<file path="config.mk">
export PLATFORM = asap7
export DESIGN_NAME = raman_channel_sequencer_flat
export DESIGN_NICKNAME = d
export VERILOG_FILES = /design/src/rtl/raman_channel_sequencer_pkg.sv /design/src/rtl/raman_channel_sequencer_if.sv /design/src/rtl/raman_channel_sequencer_settle_timer.sv /design/src/rtl/raman_channel_sequencer.sv /design/src/flat_wrapper.sv
export SDC_FILE = /design/constraint.sdc
export NUM_CORES = 1
export LEC_CHECK = 0
export BUFFER_PORTS_ARGS = -buffer_cell BUFx3_ASAP7_75t_R
export CAP_MARGIN = 30
export CORE_MARGIN = 1
export CORE_UTILIZATION = 35
export CORNER = TC
export CTS_BUF_LIST = BUFx4_ASAP7_75t_R
export DETAILED_ROUTE_END_ITERATION = 6
export PLACE_DENSITY = 0.62
export SETUP_SLACK_MARGIN = 10.0
export SLEW_MARGIN = 20
export SYNTH_ARGS = -nofsm -noshare
export SYNTH_HDL_FRONTEND = slang
export SYNTH_HIERARCHICAL = 1
export SYNTH_MINIMUM_KEEP_SIZE = 0
export SYNTH_SLANG_ARGS = --single-unit
export TNS_END_PERCENT = 30
</file>
<file path="constraint.sdc">
# times in ps, capacitances in fF
create_clock -name clk -period 843 [get_ports clk]
set_input_delay 84.3 -clock clk [delete_from_list [all_inputs] [get_ports clk]]
set_output_delay 84.3 -clock clk [all_outputs]
set_load 2 [all_outputs]
</file>
<file path="src/rtl/raman_channel_sequencer_pkg.sv">
// Shared definitions for the Raman channel sequencer: legacy channel codes,
// FSM state encoding and the channel-index width helper.
package raman_channel_sequencer_pkg;

  localparam int unsigned CH_ANTISTOKES = 0;
  localparam int unsigned CH_STOKES     = 1;

  typedef enum logic [1:0] {
    S_IDLE   = 2'd0,
    S_RUN    = 2'd1,
    S_SETTLE = 2'd2
  } state_e;

  // Channel index width, never narrower than one bit.
  function automatic int unsigned idx_width(input int unsigned n);
    return (n > 1) ? $clog2(n) : 1;
  endfunction

endpackage

</file>
<file path="src/rtl/raman_channel_sequencer_if.sv">
// Bus between acquisition counters / host and the channel sequencer.
// master drives counters, enable and force requests; slave is the sequencer.
interface raman_channel_sequencer_if #(
  parameter int unsigned NCH = 2,
  parameter int unsigned MW  = 17,
  parameter int unsigned PW  = 11
);
  localparam int unsigned CHW = raman_channel_sequencer_pkg::idx_width(NCH);

  logic           enable;
  logic [MW-1:0]  cnt_measure;
  logic [PW-1:0]  cnt_point;
  logic [MW-1:0]  measures;
  logic [PW-1:0]  sw_point;
  logic           force_req;
  logic [CHW-1:0] force_ch;
  logic           force_ack;
  logic [CHW-1:0] ch_sel;
  logic [NCH-1:0] ch_onehot;
  logic           settling;
  logic           ch_done;
  logic           sweep_done;
  logic           missed_trig;

  modport master (
    output enable, cnt_measure, cnt_point, measures, sw_point, force_req, force_ch,
    input  force_ack, ch_sel, ch_onehot, settling, ch_done, sweep_done, missed_trig
  );

  modport slave (
    input  enable, cnt_measure, cnt_point, measures, sw_point, force_req, force_ch,
    output force_ack, ch_sel, ch_onehot, settling, ch_done, sweep_done, missed_trig
  );

endinterface

</file>
<file path="src/rtl/raman_channel_sequencer_settle_timer.sv">
// Loadable down-counter timing the post-switch blanking window.
// done is high while the count is zero; load starts a SETTLE_CYC-long window.
module raman_channel_sequencer_settle_timer #(
  parameter int unsigned SETTLE_CYC = 64
) (
  input  logic clk,
  input  logic rst_n,
  input  logic clear,
  input  logic load,
  output logic done
);
  localparam int unsigned CW    = (SETTLE_CYC > 0) ? $clog2(SETTLE_CYC + 1) : 1;
  localparam int unsigned LOADV = (SETTLE_CYC > 0) ? SETTLE_CYC - 1 : 0;

  logic [CW-1:0] cnt;
  logic [CW-1:0] cnt_nxt_c;

  always_comb begin
    cnt_nxt_c = cnt;
    if (clear) begin
      cnt_nxt_c = '0;
    end else if (load) begin
      cnt_nxt_c = CW'(LOADV);
    end else if (cnt != '0) begin
      cnt_nxt_c = cnt - CW'(1);
    end
  end

  // done registered from the next count so it tracks cnt == 0 without a comb output
  always_ff @(posedge clk or negedge rst_n) begin
    if (!rst_n) begin
      cnt  <= '0;
      done <= 1'b1;
    end else begin
      cnt  <= cnt_nxt_c;
      done <= (cnt_nxt_c == '0);
    end
  end

endmodule

</file>
<file path="src/rtl/raman_channel_sequencer.sv">
// Steps the optical channel selector once per completed accumulation block,
// with post-switch blanking, edge-qualified triggering and a host force handshake.
module raman_channel_sequencer
  import raman_channel_sequencer_pkg::*;
#(
  parameter int unsigned NCH        = 2,
  parameter int unsigned MW         = 17,
  parameter int unsigned PW         = 11,
  parameter int unsigned SETTLE_CYC = 64,
  parameter int unsigned START_CH   = CH_ANTISTOKES
) (
  input  logic                       clk,
  input  logic                       rst_n,
  raman_channel_sequencer_if.slave   bus
);
  localparam int unsigned    CHW       = idx_width(NCH);
  localparam logic [CHW-1:0] LAST_CH   = CHW'(NCH - 1);
  localparam logic [CHW-1:0] RST_CH    = CHW'(START_CH);
  localparam bit             SETTLE_EN = (SETTLE_CYC != 0);

  state_e         state;
  logic           match_q;
  logic           match_c;
  logic           trig_c;
  logic           force_ok_c;
  logic           switch_c;
  logic [CHW-1:0] adv_ch_c;
  logic           timer_load_c;
  logic           timer_clear_c;
  logic           settle_done;

  function automatic logic [NCH-1:0] decode(input logic [CHW-1:0] ch);
    return NCH'(1) << ch;
  endfunction

  // measures == 0 is excluded explicitly since measures-1 would wrap to all ones
  always_comb begin
    match_c       = (bus.measures != '0)
                 && (bus.cnt_measure == bus.measures - MW'(1))
                 && (bus.cnt_point == PW'(bus.sw_point));
    trig_c        = match_c && !match_q;
    adv_ch_c      = (bus.ch_sel == LAST_CH) ? '0 : bus.ch_sel + CHW'(1);
    force_ok_c    = (32'(bus.force_ch) < NCH);
    switch_c      = (state == S_RUN) && bus.enable
                 && (trig_c || (bus.force_req && force_ok_c));
    timer_load_c  = switch_c && SETTLE_EN;
    timer_clear_c = !bus.enable;
  end

  raman_channel_sequencer_settle_timer #(
    .SETTLE_CYC (SETTLE_CYC)
  ) u_settle_timer (
    .clk   (clk),
    .rst_n (rst_n),
    .clear (timer_clear_c),
    .load  (timer_load_c),
    .done  (settle_done)
  );

  always_ff @(posedge clk or negedge rst_n) begin
    if (!rst_n) begin
      state           <= S_IDLE;
      match_q         <= 1'b0;
      bus.ch_sel      <= RST_CH;
      bus.ch_onehot   <= decode(RST_CH);
      bus.settling    <= 1'b0;
      bus.ch_done     <= 1'b0;
      bus.sweep_done  <= 1'b0;
      bus.force_ack   <= 1'b0;
      bus.missed_trig <= 1'b0;
    end else begin
      match_q        <= match_c;
      bus.force_ack  <= 1'b0;
      bus.ch_done    <= 1'b0;
      bus.sweep_done <= 1'b0;
      if (!bus.enable) begin
        state        <= S_IDLE;
        bus.settling <= 1'b0;
      end else begin
        unique case (state)
          S_IDLE: begin
            state           <= S_RUN;
            bus.missed_trig <= 1'b0;
          end
          // trigger wins over a simultaneous force; the force stays pending
          S_RUN: begin
            if (trig_c) begin
              bus.ch_sel     <= adv_ch_c;
              bus.ch_onehot  <= decode(adv_ch_c);
              bus.ch_done    <= 1'b1;
              bus.sweep_done <= (bus.ch_sel == LAST_CH);
              if (SETTLE_EN) begin
                state        <= S_SETTLE;
                bus.settling <= 1'b1;
              end
            end else if (bus.force_req) begin
              bus.force_ack <= 1'b1;
              if (force_ok_c) begin
                bus.ch_sel    <= bus.force_ch;
                bus.ch_onehot <= decode(bus.force_ch);
                if (SETTLE_EN) begin
                  state        <= S_SETTLE;
                  bus.settling <= 1'b1;
                end
              end
            end
          end
          S_SETTLE: begin
            if (trig_c) begin
              bus.missed_trig <= 1'b1;
            end
            if (settle_done) begin
              state        <= S_RUN;
              bus.settling <= 1'b0;
            end
          end
          default: begin
            state <= S_IDLE;
          end
        endcase
      end
    end
  end

endmodule

</file>
<file path="src/flat_wrapper.sv">
// flat-port wrapper written by rule: the top's interface ports become plain ports
module raman_channel_sequencer_flat import raman_channel_sequencer_pkg::*;
#(
  parameter int unsigned NCH        = 2,
  parameter int unsigned MW         = 17,
  parameter int unsigned PW         = 11,
  parameter int unsigned SETTLE_CYC = 64,
  parameter int unsigned START_CH   = CH_ANTISTOKES
)
  (clk, rst_n, bus_enable, bus_cnt_measure, bus_cnt_point, bus_measures, bus_sw_point, bus_force_req, bus_force_ch, bus_force_ack, bus_ch_sel, bus_ch_onehot, bus_settling, bus_ch_done, bus_sweep_done, bus_missed_trig);
  raman_channel_sequencer_if #(.NCH(NCH), .MW(MW), .PW(PW)) bus_i ();
  input  logic clk;
  input  logic rst_n;
  input wire logic [$bits(bus_i.enable)-1:0] bus_enable;
  input wire logic [$bits(bus_i.cnt_measure)-1:0] bus_cnt_measure;
  input wire logic [$bits(bus_i.cnt_point)-1:0] bus_cnt_point;
  input wire logic [$bits(bus_i.measures)-1:0] bus_measures;
  input wire logic [$bits(bus_i.sw_point)-1:0] bus_sw_point;
  input wire logic [$bits(bus_i.force_req)-1:0] bus_force_req;
  input wire logic [$bits(bus_i.force_ch)-1:0] bus_force_ch;
  output wire logic [$bits(bus_i.force_ack)-1:0] bus_force_ack;
  output wire logic [$bits(bus_i.ch_sel)-1:0] bus_ch_sel;
  output wire logic [$bits(bus_i.ch_onehot)-1:0] bus_ch_onehot;
  output wire logic [$bits(bus_i.settling)-1:0] bus_settling;
  output wire logic [$bits(bus_i.ch_done)-1:0] bus_ch_done;
  output wire logic [$bits(bus_i.sweep_done)-1:0] bus_sweep_done;
  output wire logic [$bits(bus_i.missed_trig)-1:0] bus_missed_trig;
  assign bus_i.enable = bus_enable;
  assign bus_i.cnt_measure = bus_cnt_measure;
  assign bus_i.cnt_point = bus_cnt_point;
  assign bus_i.measures = bus_measures;
  assign bus_i.sw_point = bus_sw_point;
  assign bus_i.force_req = bus_force_req;
  assign bus_i.force_ch = bus_force_ch;
  assign bus_force_ack = bus_i.force_ack;
  assign bus_ch_sel = bus_i.ch_sel;
  assign bus_ch_onehot = bus_i.ch_onehot;
  assign bus_settling = bus_i.settling;
  assign bus_ch_done = bus_i.ch_done;
  assign bus_sweep_done = bus_i.sweep_done;
  assign bus_missed_trig = bus_i.missed_trig;
  raman_channel_sequencer #(.NCH(NCH), .MW(MW), .PW(PW), .SETTLE_CYC(SETTLE_CYC), .START_CH(START_CH)) u_core (.clk(clk), .rst_n(rst_n), .bus(bus_i));
endmodule
</file>
<file path="asap7_excerpts/config.mk">
# From asap7/config.mk (excerpt)
# A value set with ?= is a default, which the design's own settings replace.
export DONT_USE_CELLS          = *x1p*_ASAP7* *xp*_ASAP7*
export DONT_USE_CELLS          += SDF* ICG*
export MIN_ROUTING_LAYER       ?= M2
export MIN_CLK_ROUTING_LAYER   ?= M4
export MAX_ROUTING_LAYER       ?= M7
</file>
<file path="asap7_excerpts/tech.lef">
# From asap7/lef/asap7_tech_1x_201209.lef (excerpt)
LAYER M2
  TYPE ROUTING ;
  DIRECTION HORIZONTAL ;
  WIDTH 0.018 ;
  PITCH 0.045 0.036 ;
END M2
LAYER M3
  TYPE ROUTING ;
  DIRECTION VERTICAL ;
  PITCH 0.036 ;
  WIDTH 0.018 ;
END M3
LAYER M4
  TYPE ROUTING ;
  DIRECTION HORIZONTAL ;
  PITCH 0.048 ;
  WIDTH 0.024 ;
END M4
LAYER M5
  TYPE ROUTING ;
  DIRECTION VERTICAL ;
  PITCH 0.048 ;
  WIDTH 0.024 ;
END M5
LAYER M6
  TYPE ROUTING ;
  DIRECTION HORIZONTAL ;
  PITCH 0.064 ;
  WIDTH 0.032 ;
END M6
LAYER M7
  TYPE ROUTING ;
  DIRECTION VERTICAL ;
  PITCH 0.064 ;
  WIDTH 0.032 ;
  TYPE ROUTING ;
  DIRECTION VERTICAL ;
END M7
# From asap7/lef/asap7sc7p5t_28_R_1x_220121a.lef (excerpt)
SITE asap7sc7p5t
  CLASS CORE ;
  SIZE 0.054 BY 0.270 ;
END asap7sc7p5t
</file>
<file path="asap7_excerpts/setRC.tcl">
# From asap7/setRC.tcl (excerpt)
# Resistance in kohm and capacitance in fF, per um of wire. Final timing uses extracted values instead.
set_layer_rc -layer M2 -resistance 4.62311E-02 -capacitance 1.84542E-01
set_layer_rc -layer M3 -resistance 3.63251E-02 -capacitance 1.53955E-01
set_layer_rc -layer M4 -resistance 2.03083E-02 -capacitance 1.89434E-01
set_layer_rc -layer M5 -resistance 1.93005E-02 -capacitance 1.71593E-01
set_layer_rc -layer M6 -resistance 1.18619E-02 -capacitance 1.76146E-01
set_layer_rc -layer M7 -resistance 1.25311E-02 -capacitance 1.47030E-01
set_wire_rc -signal -resistance 3.23151E-02 -capacitance 1.73323E-01
set_wire_rc -clock -resistance 5.13971E-02 -capacitance 1.44549E-01
</file>
<file path="asap7_excerpts/cells.lib">
/* Parts of the Liberty data used for synthesis and timing (excerpt, values as in the source).
   Cells: for some kinds of gate, the type with the most total area after synthesis (run 1). It also
   covers part of the worst setup path after layout (run 1). Delay tables are given for some arcs of
   that path, cut to the rows and columns near its slews and loads. Where several tables fit an
   arc's edges, the slowest sets its delay; tables that set no delay on this path are left out.
   Units and nominal conditions, the same in each file, are given once. Everything else is left out.
   */
/* asap7/lib/NLDM/asap7sc7p5t_AO_RVT_TT_nldm_211120.lib.gz */
library (asap7sc7p5t_AO_RVT_TT_nldm_211120) {
  delay_model : table_lookup;
  capacitive_load_unit (1,ff);
  leakage_power_unit : "1pW";
  time_unit : "1ps";
  voltage_unit : "1V";
  nom_temperature : 25;
  nom_voltage : 0.7;
  operating_conditions (PVT_0P7V_25C) {
    process : 1;
    temperature : 25;
    voltage : 0.7;
  }
  lu_table_template (delay_template_7x7_x1) {
    variable_1 : input_net_transition;
    variable_2 : total_output_net_capacitance;
  }
  cell (AO221x1_ASAP7_75t_R) {
    area : 0.1458;
    pin (Y) {
      direction : output;
      function : "(A1 * A2) + (B1 * B2) + (C)";
      max_capacitance : 46.08;
      timing () {
        related_pin : "B2";
        timing_sense : positive_unate;
        timing_type : combinational;
        when : "(A1 * !A2 * B1 * !C)";
        cell_fall (delay_template_7x7_x1) {
          index_1 ("5, 10");
          index_2 ("0.72, 1.44, 2.88");
          values ( \
            "27.4815, 31.0842, 37.031", \
            "28.7274, 32.323, 38.2752" \
          );
        }
      }
    }
    pin (A1) {
      direction : input;
      capacitance : 0.47191;
    }
    pin (A2) {
      direction : input;
      capacitance : 0.437606;
    }
    pin (B1) {
      direction : input;
      capacitance : 0.517836;
    }
    pin (B2) {
      direction : input;
      capacitance : 0.484954;
    }
    pin (C) {
      direction : input;
      capacitance : 0.481658;
    }
  }
}
/* asap7/lib/NLDM/asap7sc7p5t_INVBUF_RVT_TT_nldm_220122.lib.gz */
library (asap7sc7p5t_INVBUF_RVT_TT_nldm_211120) {
  lu_table_template (delay_template_7x7_x1) {
    variable_1 : input_net_transition;
    variable_2 : total_output_net_capacitance;
  }
  cell (BUFx3_ASAP7_75t_R) {
    area : 0.08748;
    pin (Y) {
      direction : output;
      function : "A";
      max_capacitance : 92.16;
      timing () {
        related_pin : "A";
        timing_sense : positive_unate;
        timing_type : combinational;
        cell_fall (delay_template_7x7_x1) {
          index_1 ("5, 10");
          index_2 ("2.88, 5.76");
          values ( \
            "18.8667, 22.6254", \
            "20.5664, 24.3236" \
          );
        }
      }
    }
    pin (A) {
      direction : input;
      capacitance : 0.62959;
    }
  }
  cell (INVx1_ASAP7_75t_R) {
    area : 0.04374;
    leakage_power () {
      value : 51.1588;
    }
    pin (Y) {
      direction : output;
      function : "!A";
      max_capacitance : 46.08;
    }
    pin (A) {
      direction : input;
      capacitance : 0.619928;
    }
  }
}
/* asap7/lib/NLDM/asap7sc7p5t_OA_RVT_TT_nldm_211120.lib.gz */
library (asap7sc7p5t_OA_RVT_TT_nldm_211120) {
  lu_table_template (delay_template_7x7_x1) {
    variable_1 : input_net_transition;
    variable_2 : total_output_net_capacitance;
  }
  cell (OA21x2_ASAP7_75t_R) {
    area : 0.10206;
    pin (Y) {
      direction : output;
      function : "(A1 * B) + (A2 * B)";
      max_capacitance : 92.16;
      timing () {
        related_pin : "A2";
        timing_sense : positive_unate;
        timing_type : combinational;
        cell_rise (delay_template_7x7_x1) {
          index_1 ("80, 160");
          index_2 ("2.88, 5.76, 11.52");
          values ( \
            "41.3087, 47.7612, 59.6693", \
            "50.9958, 57.5729, 69.4294" \
          );
        }
      }
    }
    pin (A1) {
      direction : input;
      capacitance : 0.554684;
    }
    pin (A2) {
      direction : input;
      capacitance : 0.584891;
    }
    pin (B) {
      direction : input;
      capacitance : 0.572654;
    }
  }
}
/* asap7/lib/NLDM/asap7sc7p5t_SEQ_RVT_TT_nldm_220123.lib */
library (asap7sc7p5t_SEQ_RVT_TT_nldm_220123) {
  cell (DFFASRHQNx1_ASAP7_75t_R) {
    area : 0.37908;
    leakage_power () {
      value : 288.555;
    }
    pin (QN) {
      direction : output;
      function : "IQN";
      max_capacitance : 46.08;
    }
    pin (CLK) {
      direction : input;
      capacitance : 0.462899;
    }
    pin (D) {
      direction : input;
      capacitance : 0.561679;
    }
    pin (RESETN) {
      direction : input;
      capacitance : 0.73979;
    }
    pin (SETN) {
      direction : input;
      capacitance : 1.07945;
    }
    ff (IQN,IQNN) {
      clear : "!SETN";
      clocked_on : "CLK";
      next_state : "!D";
      preset : "!RESETN";
    }
  }
}
/* asap7/lib/NLDM/asap7sc7p5t_SIMPLE_RVT_TT_nldm_211120.lib.gz */
library (asap7sc7p5t_SIMPLE_RVT_TT_nldm_211120) {
  lu_table_template (delay_template_7x7_x1) {
    variable_1 : input_net_transition;
    variable_2 : total_output_net_capacitance;
  }
  cell (AND4x1_ASAP7_75t_R) {
    area : 0.10206;
    pin (Y) {
      direction : output;
      function : "(A * B * C * D)";
      max_capacitance : 46.08;
      timing () {
        related_pin : "C";
        timing_sense : positive_unate;
        timing_type : combinational;
        cell_rise (delay_template_7x7_x1) {
          index_1 ("10, 20, 40");
          index_2 ("0.72, 1.44");
          values ( \
            "30.149, 34.2981", \
            "31.9729, 36.1195", \
            "35.315, 39.5005" \
          );
        }
      }
    }
    pin (A) {
      direction : input;
      capacitance : 0.59462;
    }
    pin (B) {
      direction : input;
      capacitance : 0.552521;
    }
    pin (C) {
      direction : input;
      capacitance : 0.549304;
    }
    pin (D) {
      direction : input;
      capacitance : 0.567779;
    }
  }
  cell (OR4x1_ASAP7_75t_R) {
    area : 0.10206;
    leakage_power () {
      value : 88.8269;
    }
    pin (Y) {
      direction : output;
      function : "(A) + (B) + (C) + (D)";
      max_capacitance : 46.08;
      timing () {
        related_pin : "D";
        timing_sense : positive_unate;
        timing_type : combinational;
        cell_fall (delay_template_7x7_x1) {
          index_1 ("5, 10, 20");
          index_2 ("5.76, 11.52, 23.04");
          values ( \
            "58.3922, 78.1093, 115.792", \
            "59.393, 79.099, 116.809", \
            "61.2706, 80.98, 118.685" \
          );
        }
      }
    }
    pin (A) {
      direction : input;
      capacitance : 0.596175;
    }
    pin (B) {
      direction : input;
      capacitance : 0.551855;
    }
    pin (C) {
      direction : input;
      capacitance : 0.547777;
    }
    pin (D) {
      direction : input;
      capacitance : 0.567232;
    }
  }
  cell (XNOR2x2_ASAP7_75t_R) {
    area : 0.16038;
    leakage_power () {
      value : 236.537;
    }
    pin (Y) {
      direction : output;
      function : "(A * B) + (!A * !B)";
      max_capacitance : 92.16;
    }
    pin (A) {
      direction : input;
      capacitance : 0.972655;
    }
    pin (B) {
      direction : input;
      capacitance : 0.940348;
    }
  }
}
</file>
# --- Use of the excerpt's cells after synthesis (run 1) ---
synth_cell_usage:
  columns: ["cell_type", "n", "total_area_um2"]
  rows:
  - ["DFFASRHQNx1", 18, 6.823]
  - ["XNOR2x2", 22, 3.528]
  - ["INVx1", 32, 1.400]
  - ["OR4x1", 10, 1.021]
  - ["AND4x1", 5, 0.510]
  - ["OA21x2", 5, 0.510]
  - ["AO221x1", 3, 0.437]
  - ["other types (30)", 105, 11.781]
  - ["total", 200, 26.011]

# --- Worst setup path after layout (run 1), arc by arc ---
# Extracted parasitics: loads include the wires, and delays are computed at the effective capacitance, not at the whole load.
layout_path_start:
  path_kind: "input -> register"
  input_arrival_ps: 84.3
layout_path_arcs:
  columns: ["cell_type", "pins", "edges", "input_wire_delay_ps", "input_slew_ps", "load_fF", "cell_delay_ps"]
  rows:
  - ["BUFx3", "A->Y", "fall->fall", 0.1, 0.2, 4.36, 19.1]
  - ["OR4x1", "D->Y", "fall->fall", 0.2, 15.0, 6.41, 61.8]
  - ["OR4x1", "B->Y", "fall->fall", 1.4, 54.7, 1.70, 50.1]
  - ["XNOR2x2", "A->Y", "fall->rise", 0.1, 21.9, 0.56, 31.2]
  - ["AND5x1", "E->Y", "rise->rise", 0.0, 8.7, 0.59, 40.2]
  - ["AND4x1", "C->Y", "rise->rise", 0.0, 15.4, 1.23, 34.1]
  - ["AND4x1", "B->Y", "rise->rise", 0.1, 19.0, 8.71, 65.8]
  - ["OA21x2", "A2->Y", "rise->rise", 1.1, 86.0, 6.62, 49.8]
  - ["INVx1", "A->Y", "rise->fall", 1.1, 36.8, 2.98, 23.9]
  - ["AND4x2", "A->Y", "fall->fall", 0.1, 28.2, 0.60, 22.5]
  - ["AO221x1", "B2->Y", "fall->fall", 0.0, 7.7, 0.51, 27.1]
  - ["OA211x2", "B->Y", "fall->fall", 0.0, 10.9, 0.69, 35.0]
layout_capture:
  t_arrival_ps: 549.2
  t_required_ps: 887.6
  setup_slack_ps: 338.4

==> results.cfg, run 1 <==
[run_status]
status = finished clean

[place]
gp_routability_congestion = 0.5831
hpwlAfterDp_um = 450.4
numPortBuffers = 68
dpl_worst_slack_ps = 288.4

[floorplan]
floorplan.die.height_um = 10.62
fp.coreArea_um2 = 71.86
die_area_um2 = 112.8
placementRows = 31
floorplan.io_pins = 69
start_util_pct = 36.19
chipWidth_um = 10.62

[clocking]
post_cts.repair.setup_buffers = 0
hold_buffers = 0
clk-insertion-delay-late_ps = 50
path_clk_slew_ps = 20
cts.repair.resized = 0
clock-root-buffer = BUFx4
clock_path_buffers = 2
h_tree_depth = 1
cts_inserted_buffers = 3
cts.sink_count = 18
tritoncts_clock_tree = built

[detailed_routing]
routedWlPerCell_um = 1.452
m4WireLength_um = 86
drc_errors = 0
route.vias.total = 1986
avgViaCountPerCell = 5.757
detailroute.wirelength.m3_um = 223
drt-pass1-iter-count = 3
routedLengthm2_um = 175
detail-route-antenna-nets = 0
drt-total-wl_um = 501
drtIter0Drc = 25

[power]
clockPowerShare_pct = 14.2
max-vdd-ir-drop_mv = 0.6964
p_total_mw = 0.09625
share_seq_of_total_power_pct = 29.6
powerDensity_nw_per_um2 = 2809
leakagePower_nw = 25.68
p_sw_share_pct = 36.17
comb_power_share_pct = 56.2
internal_power_mw = 0.06141
power.switching_mw = 0.03482

[critical_path]
cp-end-kind = register
worstPathArrival_ps = 549
cp-start-kind = primary input
critical_path_required_ps = 888
worst-setup-path-type = primary input to register
rr_worst_depth = 7
worst-path-max-fanout = 10

[worst_hold_path]
min-delay-path-class = primary input to asynchronous set/reset pin

[grt]
globalRouteOverflowTotal = 0
m4_usage_pct = 4.862
globalRouteTotalUtil_pct = 5.632
first_global_vias = 2053
grt_busiest_layer = M3
grt_first_pass_wirelength_um = 842
m3_usage_pct = 10.77
globalRoutem2Util_pct = 10.58
maximum_number_of_pins_on_one_net_before_global_route_repair = 19

[job]
drv_cap = 0

[logic_synthesis]
ys_ff_latch = 18
post_synthesis_cell_count = 200
synth-warning-count = 34
netlist_area_before_placement_um2 = 26.01
synth.yosys.seq_area_share_pct = 26.23
synthFlopType = DFFASRHQNx1
synth.avg_cell_area_um2 = 0.1301
asyncSetResetFlopFracSynth_pct = 100.0
synth.distinct_cells = 37

[timing]
skew_ps = 2.009
hold-worst-slack_ps = 30.83
rsz0062_at_grt = false
hold_viol_final = 0
finalSetupTns_ps = 0
final-max-slew-violation-count = 0
worst_pin_slew_ps = 86.03
max-slew-margin-rel_pct = 73.12
period_share_pct = 59.86
worst_slack_ps = 338.4
setup_viol = 0
highest_achievable_clock_rate_ghz = 1.982
timing.final.crit_period_ps = 504.6

[final_layout]
n_antenna_cell = 0
seq_area_um2 = 6.823
layout.nets = 346
syn2layout_area_growth_pct = 31.73
num-fill-cells = 394
total_area_of_multi_input_combinational_cells_um2 = 17.19
final_layout_size_suffix_gt1_share_pct = 50.18
==> layout by cell type (no fill, tap or decap), types with 2 or more instances in the layout <==
cell	Yosys	final
BUFx3	0	68
INVx1	32	32
XNOR2x2	22	22
DFFASRHQNx1	18	18
TIEHIx1	2	18
NAND2x1	11	11
OR4x1	10	10
AND2x2	10	10
XOR2x2	10	10
OR3x1	9	9
AO21x1	7	7
OR2x2	6	6
NOR2x1	6	6
OA21x2	5	5
AND4x1	5	5
AND3x1	5	5
OA211x2	4	4
AOI21x1	4	4
BUFx4	0	3
OR2x4	3	3
AO221x1	3	3
OAI21x1	3	3
AND4x2	3	3
NAND3x1	2	2
AOI211x1	2	2
AND5x1	2	2
NOR3x1	2	2
==> metal layers <==
| layer | up-vias | share of wire [%] |
|---|---|---|
| M1 | 829 | - |
| M2 | 1031 | 35 |
| M3 | 107 | 45 |
| M4 | 19 | 17 |
| M5 | 0 | 3.0 |
| M6 | 0 | 0 |
| M7 | - | 0 |
==> logic make-up after synthesis <==
family / count (synthesis) / share of synthesized area, %
simple gates: 80 / 31.61
compound gates: 32 / 14.74
xor+xnor: 32 / 19.73
other cells: 2 / 0.3363
buf+inv: 36 / 7.343
flops: 18 / 26.23
==> area by class of cell <==
| cell class | instances | share of cell area [%] |
|---|---|---|
| Clock buffer | 3 | 0.8936 |
| Inverter | 32 | 4.085 |
| Tie cell | 18 | 2.298 |
| Timing Repair Buffer | 68 | 17.36 |
| Tap cell | 62 | 5.277 |
| Sequential cell | 18 | 19.91 |
| Multi-Input combinational cell | 144 | 50.17 |
==> through the flow <==
step,instances,instance area [um^2],util [%]
3_5_place_dp,342,33.96,47.25
3_3_place_gp,342,33.96,47.25
4_1_cts,345,34.26,47.68
5_1_grt,345,34.26,47.68
2_1_floorplan,216,26.71,-
6_report,345,34.26,47.68
==> critical path: stages <==
cell	delay (ps)
BUFx3	19
OR4x1	62
OR4x1	50
XNOR2x2	31
AND5x1	40
AND4x1	34
AND4x1	66
OA21x2	50
INVx1	24
AND4x2	23
AO221x1	27
OA211x2	35
==> cells in the mapped netlist, drive strengths merged (3+ instances only) <==
library cell  number  share of area, %
OA211              4               1.8
AND5               3               2.0
OR2               10               4.0
OR3               10               3.4
AND3               6               2.5
BUF                4               2.0
AO21               8               2.7
DFFASRHQN         18                26
XNOR2             22                14
XOR2              10               6.2
AO221              3               1.7
OAI21              3               1.3
NAND2             11               3.7
OR4               11               4.4
AOI21              4               1.8
OA21               5               2.0
AND2              10               3.4
AND4               8               3.3
NOR2               6               2.0
INV               32               5.4
==> worst paths after layout <==
check | from | end | slack, ps
max in group asynchronous | rst_n | u_core/bus.ch_onehot[0]$_DFFE_PN1P_ | 775
min | rst_n | u_core/bus.force_ack$_DFF_PN0_ | 31
max reg2reg | u_core/state[0]$_DFFE_PN0P_ | u_core/u_settle_timer/done$_DFF_PN1_ | 550
min reg2reg | u_core/state[1]$_DFFE_PN0P_ | u_core/bus.missed_trig$_DFFE_PN0P_ | 70
max | bus_measures[4] | u_core/u_settle_timer/done$_DFF_PN1_ | 338
min in group clk | bus_force_req | u_core/bus.force_ack$_DFF_PN0_ | 53
==> power by group through the flow <==
stage,registers (mW),logic [mW],clock network (mW)
after global routing,0.0287,0.0565,0.0148
after detailed placement,0.0289,0.0541,0
after floorplan,0.0274,0.0443,0
after CTS,0.0284,0.0542,0.0140
final,0.0285,0.0541,0.0137
after global placement,0.0289,0.0541,0
==> registers in the layout (all words and copies together) (netlist names) <==
register	cells
u_core/u_settle_timer/cnt	7
u_core/state	2
u_core/bus.ch_done	1
u_core/bus.ch_onehot	1
u_core/bus.ch_sel	1
u_core/bus.force_ack	1
u_core/bus.missed_trig	1
u_core/bus.settling	1
u_core/bus.sweep_done	1
u_core/match_q	1
u_core/u_settle_timer/done	1
(Power assumes the default switching activity.)
==> run 2: changes to the inputs <==
--- a/config.mk
+++ b/config.mk
@@ -5,6 +5,7 @@
 export SDC_FILE = /design/constraint.sdc
 export NUM_CORES = 1
 export LEC_CHECK = 0
+export ABC_AREA = 1
 export BUFFER_PORTS_ARGS = -buffer_cell BUFx3_ASAP7_75t_R
 export CAP_MARGIN = 30
 export CORE_MARGIN = 1
@@ -12,7 +13,7 @@
 export CORNER = TC
 export CTS_BUF_LIST = BUFx4_ASAP7_75t_R
 export DETAILED_ROUTE_END_ITERATION = 6
-export PLACE_DENSITY = 0.62
+export PLACE_DENSITY = 0.59
 export SETUP_SLACK_MARGIN = 10.0
 export SLEW_MARGIN = 20
 export SYNTH_ARGS = -nofsm -noshare
==> constraint.sdc (replaced) <==
# times in ps, capacitances in fF
create_clock -name clk -period 528 [get_ports clk]
set_input_delay 52.8 -clock clk [delete_from_list [all_inputs] [get_ports clk]]
set_output_delay 52.8 -clock clk [all_outputs]
set_load 2 [all_outputs]
==> run 2 against run 1 <==
  * Register-to-register slack got worse by 330 ps
  * Critical path depth rose by 5
  * Synthesized area rose by 64%
  * Non-clock buffer count rose by 1
  * Clock-buffer cell count did not move
  * Synthesized cell count rose by 84%
  * First-iteration DRC count rose by 4.0%
  * Cell area rose by 50%
  * Worst hold slack got worse by 15 ps
  * Clock skew rose by 0.20 ps
  * Sequential cell count did not move
  * Critical path type unchanged
  * Critical endpoint unchanged
==> results.cfg, run 2 <==
[run_status]
status = finished clean

[logic_synthesis]
asyncSetResetFlopFracSynth_pct = 100.0
synthFlopType = DFFASRHQNx1
synth_top_cells_by_count = 80 x INVx1, 50 x NOR2x1, 42 x NAND2x1, 23 x OAI21x1
ys_ff_latch = 18
synth.avg_cell_area_um2 = 0.1160
yosysTopAreaCellShare_pct = 16.03
netlist_area_before_placement_um2 = 42.56
yosysMostFrequentCell = INVx1
cells_taking_the_most_area_after_synthesis = DFFASRHQNx1 16%, NOR2x1 10%, NAND2x1 8.6%, INVx1 8.2%, NAND3x1 6.8%
synth_largest_area_cell = DFFASRHQNx1
synth.distinct_cells = 34
synth.yosys.seq_area_share_pct = 16.03
post_synthesis_cell_count = 367
synth-warning-count = 34

[grt]
maximum_number_of_pins_on_one_net_before_global_route_repair = 19
first_global_vias = 3188
globalRouteTotalUtil_pct = 5.714
globalRouteOverflowTotal = 0
grt_first_pass_wirelength_um = 1287

[place]
dpl_worst_slack_ps = 37.92
numPortBuffers = 68
hpwlAfterDp_um = 712.3
gp_routability_congestion = 0.5418

[clocking]
cts_inserted_buffers = 3
h_tree_depth = 1
cts.repair.resized = 0
clock-root-buffer = BUFx4
clock_path_buffers = 2
cts.sink_count = 18
tritoncts_clock_tree = built
path_clk_slew_ps = 20
clk-insertion-delay-late_ps = 50

[critical_path]
crit_slowest_cell = INVx1
cp-end-kind = register
critical_path_required_ps = 561
worstPathArrival_ps = 471
timing.critical_path.max_delay_family = simple AND/OR/NAND/NOR gates
crit_path_cell_trace = BUFx3 -> NOR2x1 -> NAND2x2 -> NOR2x2 -> NAND2x2 -> XOR2x1 -> XNOR2x1 -> INVx1 -> NAND2x1 -> NOR2x1 -> NAND3x2 -> AOI21x1 -> INVx1 -> OAI21x1 -> OAI21x1 -> NAND3x1 -> NOR2x2
worst-setup-path-type = primary input to register
timing.critical_path.buf_inv = 3
cp-start-kind = primary input
cp_slowest_stage_delay_ps = 39
worst-path-max-fanout = 6

[final_layout]
layout.nets = 514
syn2layout_area_growth_pct = 21.10
layout.cells.most_common_list = 80 x INVx1, 68 x BUFx3, 50 x NOR2x1
n_antenna_cell = 0
top_register = u_core/u_settle_timer/cnt
largest_register_ff_count = 7
top_regs = u_core/u_settle_timer/cnt x7, u_core/state x2
final_layout_size_suffix_gt1_share_pct = 31.49
layout.cells.most_common = INVx1
finalCoreUtilization_pct = 43.53

[timing]
timing.final.crit_period_ps = 437.1
highest_achievable_clock_rate_ghz = 2.288
max-slew-margin-rel_pct = 76.42
period_share_pct = 82.78
finalSetupTns_ps = 0
skew_ps = 2.214
setup_viol = 0
worst_pin_slew_ps = 75.46
hold_viol_final = 0
final-max-slew-violation-count = 0
rsz0062_at_grt = false
worst_slack_ps = 90.90

[detailed_routing]
drt-pass1-iter-count = 2
avgViaCountPerCell = 5.569
drtIter0Drc = 26
route.vias.total = 2957
m4WireLength_um = 59
detail-route-antenna-nets = 0
routedLengthm2_um = 266
drt-total-wl_um = 753
routedWlPerCell_um = 1.418
detailroute.wirelength.m3_um = 393
drc_errors = 0

[power]
max-vdd-ir-drop_mv = 3.024
leakagePower_nw = 34.42
powerDensity_nw_per_um2 = 4285

[floorplan]
placementRows = 40
start_util_pct = 35.95
fp.coreArea_um2 = 118.4
chipWidth_um = 13.03
floorplan.io_pins = 69
floorplan.die.height_um = 13.03
die_area_um2 = 169.7

[job]
drv_cap = 0

[worst_hold_path]
min-delay-path-class = primary input to asynchronous set/reset pin
==> run 2: cell count changes in the layout (fill, tap and decap cells not counted), moves of 13 or more <==
| cell | delta |
|---|---|
| AOI22x1 | +14 |
| INVx1 | +48 |
| NAND2x1 | +31 |
| NAND2x2 | +13 |
| NAND3x1 | +16 |
| NOR2x1 | +44 |
| OAI21x1 | +20 |
| XNOR2x2 | -15 |
==> run 2: cell families (layout without fill, tap and decap cells) <==
group                  after synthesis  after routing  synth area share (%)
buffers and inverters               87            155                 9.524
XOR/XNOR                            28             28                 10.69
AND/OR/NAND/NOR                    172            172                 46.35
flip-flops                          18             18                 16.03
AO/OA/AOI/OAI                       60             60                 17.20
other                                2             18                0.2055
==> run 2: path summary, 6_finish.rpt <==
check	start	slack [ps]	end	cells after the start
setup reg to reg	u_core/state[1]$_DFFE_PN0P_	215	u_core/u_settle_timer/done$_DFF_PN1_	9
min in group clk	bus_enable	35	u_core/bus.missed_trig$_DFFE_PN0P_	3
setup / recovery	bus_measures[2]	91	u_core/u_settle_timer/done$_DFF_PN1_	17
max in group asynchronous	rst_n	473	u_core/u_settle_timer/done$_DFF_PN1_	2
hold reg to reg	u_core/bus.settling$_DFFE_PN0P_	57	u_core/bus.settling$_DFFE_PN0P_	1
hold / removal	rst_n	16	u_core/bus.settling$_DFFE_PN0P_	2
==> run 2: final cells by class <==
| class | instances | area, um^2 |
|---|---|---|
| clock buffers | 3 | 0.3062 |
| fillers | 652 | 66.85 |
| inverters | 83 | 3.674 |
| multi-input cells | 260 | 31.59 |
| flip-flops and latches | 18 | 6.823 |
| well taps | 80 | 2.333 |
| tie cells | 18 | 0.7873 |
| repair buffers | 69 | 6.022 |
==> run 2: report_power, final <==
group,total [mW],switching [mW],internal [mW]
Sequential,0.0517,0.0107,0.0411
Combinational,0.147,0.0820,0.0651
Clock,0.0220,0.0116,0.0103
Total,0.221,0.104,0.117
==> run 2: per-stage QoR <==
step	area [um^2]	instances	hold WS, ps	total power, mW
2_1_floorplan	43.26	383	26.13	0.1737
3_3_place_gp	51.16	527	57.19	0.2008
3_5_place_dp	51.16	527	57.76	0.2009
4_1_cts	51.47	530	0.5853	0.2227
5_1_grt	51.54	531	16.37	0.2311
6_report	51.54	531	15.94	0.2208
==> run 2: per-layer routing <==
metal  share of wire [%]  track usage (%)
M7                     0                0
M6                     0                0
M5                   4.4            1.631
M4                   7.8            2.058
M3                    52            12.93
M2                    35            10.96
==> run 2: repair_timing <==
action | 4_1_cts | 5_1_grt
hold buffers | 0 | 1
hold endpoints to repair | 0 | 1
setup buffers | 0 | 0
==> run 3: changes to the inputs <==
--- a/config.mk
+++ b/config.mk
@@ -5,7 +5,7 @@
 export SDC_FILE = /design/constraint.sdc
 export NUM_CORES = 1
 export LEC_CHECK = 0
-export ABC_AREA = 1
+export ABC_AREA = 0
 export BUFFER_PORTS_ARGS = -buffer_cell BUFx3_ASAP7_75t_R
 export CAP_MARGIN = 30
 export CORE_MARGIN = 1
@@ -13,7 +13,7 @@
 export CORNER = TC
 export CTS_BUF_LIST = BUFx4_ASAP7_75t_R
 export DETAILED_ROUTE_END_ITERATION = 6
-export PLACE_DENSITY = 0.59
+export PLACE_DENSITY = 0.64
 export SETUP_SLACK_MARGIN = 10.0
 export SLEW_MARGIN = 20
 export SYNTH_ARGS = -nofsm -noshare
==> constraint.sdc (replaced) <==
# times in ps, capacitances in fF
create_clock -name clk -period 400 [get_ports clk]
set_input_delay 40 -clock clk [delete_from_list [all_inputs] [get_ports clk]]
set_output_delay 40 -clock clk [all_outputs]
set_load 2 [all_outputs]
==> run 3 against run 2 <==
  * Global-route usage rose by 0.19 points
  * Critical endpoint unchanged
  * Wire length is 32% lower
  * Clock power is 44% higher
  * Largest power group unchanged
  * Largest cell class unchanged
  * Sequential cell count unchanged
  * Via count down 30%
  * Sequential share of layout area grew 5.9 points
  * Worst hold slack got worse by 16 ps
  * Critical path type unchanged
==> results.cfg, run 3 (synthesis gave the netlist of run 1 again) <==
[place]
gp_routability_congestion = 0.5510
hpwlAfterDp_um = 461.3
numPortBuffers = 68
dpl_cell_area_um2 = 35.28

[timing]
worst_pin_slew_ps = 65.02
timing.final.crit_period_ps = 368.7
max-slew-margin-rel_pct = 79.68
rsz0062_at_grt = false
highest_achievable_clock_rate_ghz = 2.712
final-max-slew-violation-count = 0
period_share_pct = 92.19
hold-worst-slack_ps = 0.01187
hold_viol_final = 0
skew_ps = 2.668
setup_viol = 0

[clocking]
clock-root-buffer = BUFx4
clock_path_buffers = 2
cts.sink_count = 18
path_clk_slew_ps = 22
hold_buffers = 1
post_cts.repair.setup_buffers = 0
tritoncts_clock_tree = built
cts.repair.resized = 0
clk-insertion-delay-late_ps = 52
cts_inserted_buffers = 3
h_tree_depth = 1

[detailed_routing]
route.vias.total = 2066
drt-pass1-iter-count = 3
drc_errors = 0
drtIter0Drc = 34
detail-route-antenna-nets = 0
avgViaCountPerCell = 5.707
drt-total-wl_um = 514
routedWlPerCell_um = 1.420

[run_status]
status = finished clean

[power]
internal_power_mw = 0.1322
max-vdd-ir-drop_mv = 1.420
power.switching_mw = 0.07603
clockPowerShare_pct = 15.2
leakagePower_nw = 27.95
p_sw_share_pct = 36.50
comb_power_share_pct = 56.1
share_seq_of_total_power_pct = 28.7
powerDensity_nw_per_um2 = 5832

[worst_hold_path]
min-delay-path-class = primary input to asynchronous set/reset pin

[critical_path]
cp-start-kind = primary input
worstPathArrival_ps = 415
worst-path-max-fanout = 6
critical_path_required_ps = 446
cp-end-kind = register
worst-setup-path-type = primary input to register

[final_layout]
layout.cells.most_common = BUFx3
top_register = u_core/u_settle_timer/cnt
num-fill-cells = 382
syn2layout_area_growth_pct = 37.33
layout.nets = 362
final_layout_size_suffix_gt1_share_pct = 53.33
seq_area_um2 = 6.823
total_area_of_multi_input_combinational_cells_um2 = 17.19
top_regs = u_core/u_settle_timer/cnt x7, u_core/state x2
layout.cells.most_common_list = 83 x BUFx3, 31 x INVx1, 22 x XNOR2x2
n_antenna_cell = 0
largest_register_ff_count = 7
final_cell_area_um2 = 35.72

[job]
drv_cap = 0

[floorplan]
chipWidth_um = 10.62
start_util_pct = 36.19
fp.coreArea_um2 = 71.86
floorplan.io_pins = 69
placementRows = 31
floorplan.die.height_um = 10.62
die_area_um2 = 112.8

[grt]
globalRouteTotalUtil_pct = 5.906
maximum_number_of_pins_on_one_net_before_global_route_repair = 19
globalRouteOverflowTotal = 0
first_global_vias = 2188
grt_first_pass_wirelength_um = 883
-- run 3: cell types whose count changed in the layout (fill, tap and decap cells not counted), moves of 11 or more --
cell	change
BUFx3	+15
INVx1	-49
XNOR2x2	+15
NAND3x1	-16
NAND2x2	-13
OAI21x1	-20
NOR2x1	-44
NOR3x1	-11
AOI21x1	-11
NAND2x1	-31
AOI22x1	-14
-- run 3: final cells by class --
cell class                 instances  share of cell area [%]
inverter                          32                   3.959
tap                               62                   5.061
multi-input combinational        144                   48.12
timing repair buffer              84                   20.53
sequential                        18                   19.10
clock buffer                       3                  0.8571
clock inverter                     1                  0.1633
tie                               18                   2.204
-- run 3: per-stage QoR --
stage	setup TNS (ps)	utilization (%)	instances	setup slack, ps	total power, mW
final	0	49.71	362	31.25	0.2083
after global routing	0	49.71	362	21.66	0.2154
after CTS	0	49.71	362	31.46	0.2088
after detailed placement	-38.35	49.10	357	-22.77	0.1774
after global placement	-28.43	49.10	357	-18.82	0.1769
after floorplan	-56.82	-	216	-31.44	0.1510
-- run 3: critical path, cell delays in order --
cell	delay [ps]
BUFx3	19
OR4x2	50
OR4x1	44
XNOR2x2	31
AND5x1	35
AND4x1	32
AND4x1	33
OA21x2	32
INVx2	14
AND4x2	20
AO221x1	27
OA211x2	37
-- run 3: final timing paths --
check                                            startpoint                                   end  slack, ps  depth (start not counted)
worst max register to register  u_core/state[0]$_DFFE_PN0P_  u_core/u_settle_timer/done$_DFF_PN1_        120                          7
worst max-delay path                        bus_measures[0]  u_core/u_settle_timer/done$_DFF_PN1_         31                         12
worst min-delay path                                  rst_n       u_core/bus.sweep_done$_DFF_PN0_       0.01                          2
worst min register to register  u_core/state[1]$_DFFE_PN0P_    u_core/bus.missed_trig$_DFFE_PN0P_         66                          1
max in group asynchronous                             rst_n   u_core/bus.ch_onehot[0]$_DFFE_PN1P_        359                          2
min in group clk                              bus_force_req        u_core/bus.force_ack$_DFF_PN0_          5                          2
-- run 3: power groups by stage --
stage | logic [mW] | clock network [mW] | registers, mW
2_1_floorplan | 0.0933 | 0 | 0.0577
3_3_place_gp | 0.116 | 0 | 0.0609
3_5_place_dp | 0.117 | 0 | 0.0609
4_1_cts | 0.117 | 0.0317 | 0.0598
5_1_grt | 0.122 | 0.0331 | 0.0606
6_report | 0.117 | 0.0316 | 0.0597
-- run 3: per-layer routing --
metal,wire length (um),track usage (%)
M4,87,4.608
M7,0,0
M3,234,11.77
M6,0,0
M5,14,1.435
M2,178,11.07
